`src/rtl/radix2_butterfly_pipe.sv`:
```
// Three-stage radix-2 DIT butterfly: X = A + W*B, Y = A - W*B on complex fixed point,
// with optional round-half-up halving, per-component saturation and a sticky overflow flag.
module radix2_butterfly_pipe #(
  parameter int DW = 16,
  parameter int TW = 16
) (
  input  logic          clk,
  input  logic          rst_n,
  input  logic          in_valid,
  output logic          in_ready,
  input  logic [DW-1:0] re_a,
  input  logic [DW-1:0] im_a,
  input  logic [DW-1:0] re_b,
  input  logic [DW-1:0] im_b,
  input  logic [TW-1:0] tw_re,
  input  logic [TW-1:0] tw_im,
  input  logic          tw_bypass,
  input  logic          scale_en,
  output logic          out_valid,
  input  logic          out_ready,
  output logic [DW-1:0] re_x,
  output logic [DW-1:0] im_x,
  output logic [DW-1:0] re_y,
  output logic [DW-1:0] im_y,
  input  logic          ovf_clr,
  output logic          ovf_sticky
);
  localparam int PW = DW + TW + 1;
  localparam int SW = DW + 2;
  localparam int EW = DW + 3;
  localparam logic signed [PW-1:0] RND_HALF = PW'(1) <<< (TW - 2);
  localparam logic signed [EW-1:0] SAT_MAX  = {{(EW-DW+1){1'b0}}, {(DW-1){1'b1}}};
  localparam logic signed [EW-1:0] SAT_MIN  = {{(EW-DW+1){1'b1}}, {(DW-1){1'b0}}};

  function automatic logic signed [SW-1:0] round_prod(input logic signed [PW-1:0] p);
    logic signed [PW-1:0] r;
    r = (p + RND_HALF) >>> (TW - 1);
    return r[SW-1:0];
  endfunction

  function automatic logic signed [EW-1:0] scale_sum(input logic signed [EW-1:0] s,
                                                     input logic en);
    logic signed [EW-1:0] r;
    r = s;
    if (en) r = (s + EW'(1)) >>> 1;
    return r;
  endfunction

  function automatic logic is_sat(input logic signed [EW-1:0] s);
    return (s > SAT_MAX) || (s < SAT_MIN);
  endfunction

  function automatic logic [DW-1:0] saturate(input logic signed [EW-1:0] s);
    logic [DW-1:0] r;
    if (s > SAT_MAX)      r = {1'b0, {(DW-1){1'b1}}};
    else if (s < SAT_MIN) r = {1'b1, {(DW-1){1'b0}}};
    else                  r = s[DW-1:0];
    return r;
  endfunction

  logic advance;

  logic                 vld_p1_q, vld_p1_d;
  logic signed [DW-1:0] a_re_p1_q, a_re_p1_d, a_im_p1_q, a_im_p1_d;
  logic signed [DW-1:0] b_re_p1_q, b_re_p1_d, b_im_p1_q, b_im_p1_d;
  logic signed [TW-1:0] w_re_p1_q, w_re_p1_d, w_im_p1_q, w_im_p1_d;
  logic                 byp_p1_q, byp_p1_d, scl_p1_q, scl_p1_d;

  logic                 vld_p2_q, vld_p2_d;
  logic signed [DW-1:0] a_re_p2_q, a_re_p2_d, a_im_p2_q, a_im_p2_d;
  logic signed [SW-1:0] p_re_p2_q, p_re_p2_d, p_im_p2_q, p_im_p2_d;
  logic                 scl_p2_q, scl_p2_d;

  logic                 vld_p3_q, vld_p3_d;
  logic [DW-1:0]        x_re_p3_q, x_re_p3_d, x_im_p3_q, x_im_p3_d;
  logic [DW-1:0]        y_re_p3_q, y_re_p3_d, y_im_p3_q, y_im_p3_d;
  logic                 sat_p3_q, sat_p3_d;
  logic                 ovf_q, ovf_d;

  logic signed [PW-1:0] br_w, bi_w, wr_w, wi_w, pr_full, pi_full;
  logic signed [EW-1:0] sx_re, sx_im, sy_re, sy_im;

  assign advance  = !vld_p3_q || out_ready;
  assign in_ready = advance;

  // S1 -> S2: full-precision complex product; PW bits keep (-1,-1)*(min,min) from wrapping
  assign br_w    = PW'(b_re_p1_q);
  assign bi_w    = PW'(b_im_p1_q);
  assign wr_w    = PW'(w_re_p1_q);
  assign wi_w    = PW'(w_im_p1_q);
  assign pr_full = br_w * wr_w - bi_w * wi_w;
  assign pi_full = br_w * wi_w + bi_w * wr_w;

  // S2 -> S3: butterfly add/sub, optional halving, then saturation
  assign sx_re = scale_sum(EW'(a_re_p2_q) + EW'(p_re_p2_q), scl_p2_q);
  assign sx_im = scale_sum(EW'(a_im_p2_q) + EW'(p_im_p2_q), scl_p2_q);
  assign sy_re = scale_sum(EW'(a_re_p2_q) - EW'(p_re_p2_q), scl_p2_q);
  assign sy_im = scale_sum(EW'(a_im_p2_q) - EW'(p_im_p2_q), scl_p2_q);

  always_comb begin
    vld_p1_d  = vld_p1_q;
    a_re_p1_d = a_re_p1_q;
    a_im_p1_d = a_im_p1_q;
    b_re_p1_d = b_re_p1_q;
    b_im_p1_d = b_im_p1_q;
    w_re_p1_d = w_re_p1_q;
    w_im_p1_d = w_im_p1_q;
    byp_p1_d  = byp_p1_q;
    scl_p1_d  = scl_p1_q;
    vld_p2_d  = vld_p2_q;
    a_re_p2_d = a_re_p2_q;
    a_im_p2_d = a_im_p2_q;
    p_re_p2_d = p_re_p2_q;
    p_im_p2_d = p_im_p2_q;
    scl_p2_d  = scl_p2_q;
    vld_p3_d  = vld_p3_q;
    x_re_p3_d = x_re_p3_q;
    x_im_p3_d = x_im_p3_q;
    y_re_p3_d = y_re_p3_q;
    y_im_p3_d = y_im_p3_q;
    sat_p3_d  = sat_p3_q;
    // A held beat keeps its saturation bit; it only reaches the flag on the transfer edge.
    ovf_d     = (ovf_q && !ovf_clr) || (vld_p3_q && out_ready && sat_p3_q);
    if (advance) begin
      vld_p1_d  = in_valid;
      a_re_p1_d = signed'(re_a);
      a_im_p1_d = signed'(im_a);
      b_re_p1_d = signed'(re_b);
      b_im_p1_d = signed'(im_b);
      w_re_p1_d = signed'(tw_re);
      w_im_p1_d = signed'(tw_im);
      byp_p1_d  = tw_bypass;
      scl_p1_d  = scale_en;
      vld_p2_d  = vld_p1_q;
      a_re_p2_d = a_re_p1_q;
      a_im_p2_d = a_im_p1_q;
      p_re_p2_d = byp_p1_q ? SW'(b_re_p1_q) : round_prod(pr_full);
      p_im_p2_d = byp_p1_q ? SW'(b_im_p1_q) : round_prod(pi_full);
      scl_p2_d  = scl_p1_q;
      vld_p3_d  = vld_p2_q;
      x_re_p3_d = saturate(sx_re);
      x_im_p3_d = saturate(sx_im);
      y_re_p3_d = saturate(sy_re);
      y_im_p3_d = saturate(sy_im);
      sat_p3_d  = is_sat(sx_re) || is_sat(sx_im) || is_sat(sy_re) || is_sat(sy_im);
    end
  end

  always_ff @(posedge clk) begin
    if (!rst_n) begin
      vld_p1_q  <= 1'b0;
      vld_p2_q  <= 1'b0;
      vld_p3_q  <= 1'b0;
      x_re_p3_q <= '0;
      x_im_p3_q <= '0;
      y_re_p3_q <= '0;
      y_im_p3_q <= '0;
      sat_p3_q  <= 1'b0;
      ovf_q     <= 1'b0;
    end else begin
      vld_p1_q  <= vld_p1_d;
      vld_p2_q  <= vld_p2_d;
      vld_p3_q  <= vld_p3_d;
      x_re_p3_q <= x_re_p3_d;
      x_im_p3_q <= x_im_p3_d;
      y_re_p3_q <= y_re_p3_d;
      y_im_p3_q <= y_im_p3_d;
      sat_p3_q  <= sat_p3_d;
      ovf_q     <= ovf_d;
    end
  end

  always_ff @(posedge clk) begin
    a_re_p1_q <= a_re_p1_d;
    a_im_p1_q <= a_im_p1_d;
    b_re_p1_q <= b_re_p1_d;
    b_im_p1_q <= b_im_p1_d;
    w_re_p1_q <= w_re_p1_d;
    w_im_p1_q <= w_im_p1_d;
    byp_p1_q  <= byp_p1_d;
    scl_p1_q  <= scl_p1_d;
    a_re_p2_q <= a_re_p2_d;
    a_im_p2_q <= a_im_p2_d;
    p_re_p2_q <= p_re_p2_d;
    p_im_p2_q <= p_im_p2_d;
    scl_p2_q  <= scl_p2_d;
  end

  assign out_valid  = vld_p3_q;
  assign re_x       = x_re_p3_q;
  assign im_x       = x_im_p3_q;
  assign re_y       = y_re_p3_q;
  assign im_y       = y_im_p3_q;
  assign ovf_sticky = ovf_q;

endmodule

```
`config.mk`:
```
export PLATFORM = asap7
export DESIGN_NAME = radix2_butterfly_pipe
export DESIGN_NICKNAME = d
export VERILOG_FILES = /design/src/rtl/radix2_butterfly_pipe.sv
export SDC_FILE = /design/constraint.sdc
export NUM_CORES = 2
export LEC_CHECK = 0
export ABC_AREA = 1
export BUFFER_PORTS_ARGS = -buffer_cell BUFx3_ASAP7_75t_R
export CELL_PAD_IN_SITES_DETAIL_PLACEMENT = 2
export CELL_PAD_IN_SITES_GLOBAL_PLACEMENT = 2
export CORE_MARGIN = 1
export CORE_UTILIZATION = 41
export CORNER = BC
export DETAILED_ROUTE_END_ITERATION = 7
export PLACE_DENSITY = 0.84
export REMOVE_ABC_BUFFERS = 1
export SETUP_SLACK_MARGIN = 40.0
export SLEW_MARGIN = 40
export SYNTH_ARGS = -nofsm -noshare
export SYNTH_HDL_FRONTEND = slang
export SYNTH_SLANG_ARGS = --single-unit
```
`constraint.sdc`:
```
# times in ps, capacitances in fF
create_clock -name clk -period 865 [get_ports clk]
set_input_delay 43.25 -clock clk [delete_from_list [all_inputs] [get_ports clk]]
set_output_delay 43.25 -clock clk [all_outputs]
set_load 10 [all_outputs]
```
-- Word-level counts from Yosys, hierarchy flattened
Index checks and enable logic that the tools add are counted.
- memories kept: 0
- memory bits (writable): 0
- register bits after elaboration: 236
- latch bits: 0
- bits in read-only memories: 0
- multiplexer cells: 14
- equality and inequality tests: 0
- reductions and logical operators: 14
- divide/modulo/power cells: 0
- multipliers: 4
- bitwise logic cells: 0
- shifts and indexed selects: 0
- add/sub/neg operators: 12
- $lt $le $gt $ge: 8
- operators by type and width (kind ; number):
    16-bit by 16-bit multiplier with 32-bit output ; 4
    16-bit two-way mux ; 8
    19-bit by 2-bit adder with 19-bit output (second input constant) ; 4
    19-bit by 16-bit greater-than comparator with 1-bit output (second input constant) ; 4
    19-bit by 16-bit < comparator with 1-bit output (second input constant) ; 4
    19-bit two-way mux ; 4
    33-bit by 16-bit adder with 33-bit output (second input constant) ; 2
    16-bit by 18-bit adder with 19-bit output ; 2
    16-bit by 18-bit subtractor with 19-bit output ; 2
    18-bit two-way mux ; 2
    32-bit by 32-bit adder with 33-bit output ; 1
    32-bit by 32-bit subtractor with 33-bit output ; 1
    1-bit logical OR ; 9
    1-bit logical AND ; 3
    1-bit logical NOT ; 2

-- Logic depth before layout (Yosys ltp)
- word-level depth: 8
- gate-level depth with buffers: 35
- gate-level depth less buffers: 32

-- Worst setup path before layout
Ideal clock, no wire load.
- path type: reg-to-reg
- from: register b_im_p1_q[15]
- to: register p_im_p2_q[10]
- slack: 97.3 ps
- data required time: 849.9 ps
- cell stages (with the launch flop): 26
- clock period less this slack: 767.7 ps
- path buffers: 2
- arrival: 752.6 ps
- cells stage by stage: DFFHQNx1 > BUFx2 > INVx1 > BUFx2 > NAND2x1 > FAx1 > INVx1 > FAx1 > XNOR2x2 > XOR2x2 > FAx1 > INVx1 > FAx1 > INVx1 > FAx1 > FAx1 > FAx1 > XOR2x2 > AND2x2 > AO21x1 > AO221x1 > AOI21x1 > OAI21x1 > XOR2x2 > NOR2x1 > OAI21x1
- word-level cells in the longest chain between the ends: 4
- ends and longest elaborated chain (what ; line ; source):
    start: declaration ; 65 ; logic signed [DW-1:0] b_re_p1_q, b_re_p1_d, b_im_p1_q, b_im_p1_d;
    start signal: assignment ; 177 ; b_im_p1_q <= b_im_p1_d;
    16-bit by 16-bit multiplier with 32-bit output ; 92 ; assign pi_full = br_w * wi_w + bi_w * wr_w;
    32-bit by 32-bit adder with 33-bit output ; 92 ;
    33-bit by 16-bit adder with 33-bit output ; 37 ; r = (p + RND_HALF) >>> (TW - 1);
    18-bit two-way mux ; 138 ; p_im_p2_d = byp_p1_q ? SW'(b_im_p1_q) : round_prod(pi_full);
    end signal: assignment ; 185 ; p_im_p2_q <= p_im_p2_d;
    end: declaration ; 71 ; logic signed [SW-1:0] p_re_p2_q, p_re_p2_d, p_im_p2_q, p_im_p2_d;
No other way between the ends.
A chain may end at the register's enable or synchronous reset.

-- Worst setup path after layout
- from: register w_re_p1_q[4]
- to: register p_re_p2_q[11]
- word-level cells in the longest chain between the ends: 4
- ends and longest elaborated chain (what ; line ; source):
    start: declaration ; 66 ; logic signed [TW-1:0] w_re_p1_q, w_re_p1_d, w_im_p1_q, w_im_p1_d;
    start signal: assignment ; 178 ; w_re_p1_q <= w_re_p1_d;
    16-bit by 16-bit multiplier with 32-bit output ; 91 ; assign pr_full = br_w * wr_w - bi_w * wi_w;
    32-bit by 32-bit subtractor with 33-bit output ; 91 ;
    33-bit by 16-bit adder with 33-bit output ; 37 ;
    18-bit two-way mux ; 137 ; p_re_p2_d = byp_p1_q ? SW'(b_re_p1_q) : round_prod(pr_full);
    end signal: assignment ; 184 ; p_re_p2_q <= p_re_p2_d;
    end: declaration ; 71 ;
No other way between the ends.

==> results.toml <==
[floorplan]
die_area_um2 = 2058
start_util_pct = 41.21
core_area_um2 = 1871
row_count = 160
die_x_um = 45.36
die_y_um = 45.36
ioPinCount = 170

[yosys]
syn_avg_cell_area_um2 = 0.1077
syn_area_um2 = 770.9
ys_async_sr_fraction_pct = 0
synth_cell_types = 45
synth_seq_area_share_pct = 8.927
ys_warn_count = 1
netlist_instances = 7158
ys_ff_latch = 236
synth_flop_cell = "DFFHQNx1"

[setup_path]
r2r_end = "p_re_p2_q[11]"
r2r_start = "w_re_p1_q[4]"
arrival_ps = 854
reg2reg_setup_slack_ps = 63
worst-path-max-fanout = 23
worst-r2r-cell-count = 25
crit_required_ps = 917
start_kind = "register"
path_class = "reg2reg"
cp-end-kind = "register"

[worst_hold_path]
hold_depth = 4
whs_endpoint = "a_im_p1_q[0]"
hold_start = "im_a[0]"
min-delay-path-class = "in2reg"

[route]
dr.pass1.iters = 4
wl_per_cell_um = 2.916
routed-via-count = 56160
drtIter0Drc = 1185
viasPerCell = 7.165
drc = 0
detail-route-antenna-nets = 0
routed_wl_um = 22860

[clock_network]
cts_num_sinks = 236
numCtsBuffers = 18
clkSlewWorstSetupHoldPaths_ps = 18
root_buffer = "BUFx16f"
clock_latency_ps = 73
clockBufferDepth = 3
cts_tree = "done"
htree_levels = 1

[sta]
hold_violations = 0
grt_setup_unrepaired = "no"
period_needed_ps = 801.6
fin_crit_sh_pct = 92.67
finalSetupViolCount = 0
clock_skew_ps = 10.95
slew_headroom_pct = 35.78
fmax_mhz = 1248
slew_violations = 0
worst_slew_pin_slew_ps = 205.5

[layout]
areaGrowthSynthToFinish_pct = 6.109
drive_gt1_share_pct = 22.28
final_nets = 8582
fin_cells = 7838
final_area_um2 = 818.0
antenna_cells = 0

[flow_run]
maxCapViolCount = 0

[run_status]
status = "finished clean"

[global_routing]
grt_max_degree = 111
grtUsageTotal_pct = 13.48
grt_pass1_wl_um = 34270
gr-total-overflow = 0
grt_pass1_vias = 57740

[place]
place_inst = 7553
gp_congestion = 0.6495
dp_hpwl_um = 18620
place_area_um2 = 787.9
port_buffers = 169
synthesized netlist by cell type (all sizes together) (61+ instances only):
library cell | n | share of area [%]
OAI21 | 100 | 1.5
NAND2 | 441 | 5.1
AOI21 | 136 | 2.1
XNOR2 | 86 | 1.8
BUF | 325 | 3.1
AO32 | 65 | 0.98
AND2 | 289 | 3.3
NOR2 | 1113 | 13
XOR2 | 514 | 11
OA21 | 61 | 0.81
DFFHQN | 236 | 8.9
FA | 1054 | 28
INV | 2077 | 12
AO21 | 397 | 4.5
placed cells by master, fill, tap and decap left out, types with 5 or more instances in the layout:
cell type  netlist  routed
AND2x2         288     288
AND3x1          35      35
AO21x1         397     397
AO221x1          9       9
AO22x1          21      21
AO32x1          65      65
AOI21x1        136     136
AOI221x1        34      34
AOI22x1         10      10
BUFx16f          0       7
BUFx2          310     245
BUFx24           0      17
BUFx3           10     301
BUFx6f           2      22
DFFHQNx1       236     235
FAx1          1054    1054
INVx1         2061    2058
INVx2           13      15
MAJx2           32      32
NAND2x1        433     433
NAND2x2          8       8
NAND3x1         25      25
NAND3x2          5       5
NOR2x1        1105    1104
NOR2x2           8       9
NOR3x1          16      16
OA21x2          61      61
OA22x2           5       5
OAI21x1        100     100
OAI22x1         21      21
OR2x2           22      22
OR4x1           14      14
XNOR2x2         86      86
XOR2x2         512     512
how the worst max path moves through the flow:
stage,from,endpoint,slack (ps)
6_report,w_re_p1_q[4],p_re_p2_q[11],63
2_1_floorplan,out_ready,im_x[0],-740
5_1_grt,w_re_p1_q[4],p_re_p2_q[13],43
4_1_cts,w_re_p1_q[4],p_re_p2_q[11],58
3_3_place_gp,w_re_p1_q[4],p_im_p2_q[17],51
3_5_place_dp,w_re_p1_q[4],p_im_p2_q[17],40
cell families (layout without fill, tap and decap cells):
| logic type | after synthesis | count (layout) | synth area share, % |
|---|---|---|---|
| fa+ha+maj | 1086 | 1086 | 28.45 |
| buf+inv | 2402 | 2681 | 14.97 |
| flops | 236 | 236 | 8.927 |
| compound gates | 863 | 863 | 12.06 |
| simple gates | 1971 | 1971 | 23.11 |
| xor+xnor | 600 | 600 | 12.49 |
area by class of cell:
cell class	instances	area (µm²)
multi-input combinational	4520	586.8
sequential	236	68.83
clock inverter	9	1.852
timing repair buffer	572	48.68
clock buffer	23	8.981
tap	401	11.69
fill	12680	1053
inverter	2077	91.23
through the flow:
| step | setup WS [ps] | util (%) | hold WS (ps) | TNS [ps] |
|---|---|---|---|---|
| floorplan | -739.9 | - | 35.01 | -121365 |
| detailed placement | 39.53 | 42.11 | 37.18 | 0 |
| global route | 42.95 | 43.72 | 4.782 | 0 |
| CTS | 58.19 | 43.66 | 0.1085 | 0 |
| finish | 63.40 | 43.72 | 8.141 | 0 |
| global placement | 50.70 | 42.08 | 36.40 | 0 |
critical path, cell delays in order (launching register included):
cell      delay (ps)
DFFHQNx1          76
BUFx6f            36
INVx1             40
AO32x1            31
FAx1              32
INVx1             14
FAx1              49
INVx1             18
FAx1              31
INVx1             14
FAx1              41
INVx1             14
FAx1              50
FAx1              60
FAx1              59
XOR2x2            31
AO21x1            19
AO21x1            19
AO221x1           21
AO21x1            21
AOI21x1           20
INVx1             12
AO21x1            18
XNOR2x2           18
AO21x1            18
OAI21x1            7
registers in the layout, summed over array words and instances, names as in the netlist:
| signal | cells |
|---|---|
| re_y | 16 |
| out_valid | 1 |
| scl_p2_q | 1 |
| scl_p1_q | 1 |
| b_re_p1_q | 16 |
| ovf_sticky | 1 |
| w_im_p1_q | 16 |
| a_re_p1_q | 16 |
| a_im_p2_q | 16 |
| re_x | 16 |
| p_im_p2_q | 18 |
| a_re_p2_q | 16 |
| p_re_p2_q | 18 |
| vld_p1_q | 1 |
| sat_p3_q | 1 |
| b_im_p1_q | 16 |
| vld_p2_q | 1 |
| a_im_p1_q | 16 |
| im_y | 16 |
| byp_p1_q | 1 |
| w_re_p1_q | 16 |
| im_x | 16 |
repair_timing:
action                                  4_1_cts  5_1_grt
hold buffers                                245        0
resized for setup                             0        1
pin swaps                                     1        2
setup buffers                                 2        0
endpoints found under the setup margin        1        4
endpoints found under the hold margin       106        0
per-layer routing:
metal / wire length, µm / track usage (%) / vias to the layer above
M1: - / - / 18810
M2: 7608 / 29.00 / 34060
M3: 12280 / 30.53 / 2990
M4: 2287 / 3.176 / 296
M5: 657 / 2.267 / 6
M6: 21 / 0.07433 / 0
M7: 0 / 0 / -
Power is left out: the tool's default activity adds up to more than one toggle a clock period on the data nets, which glitch-free logic cannot reach.
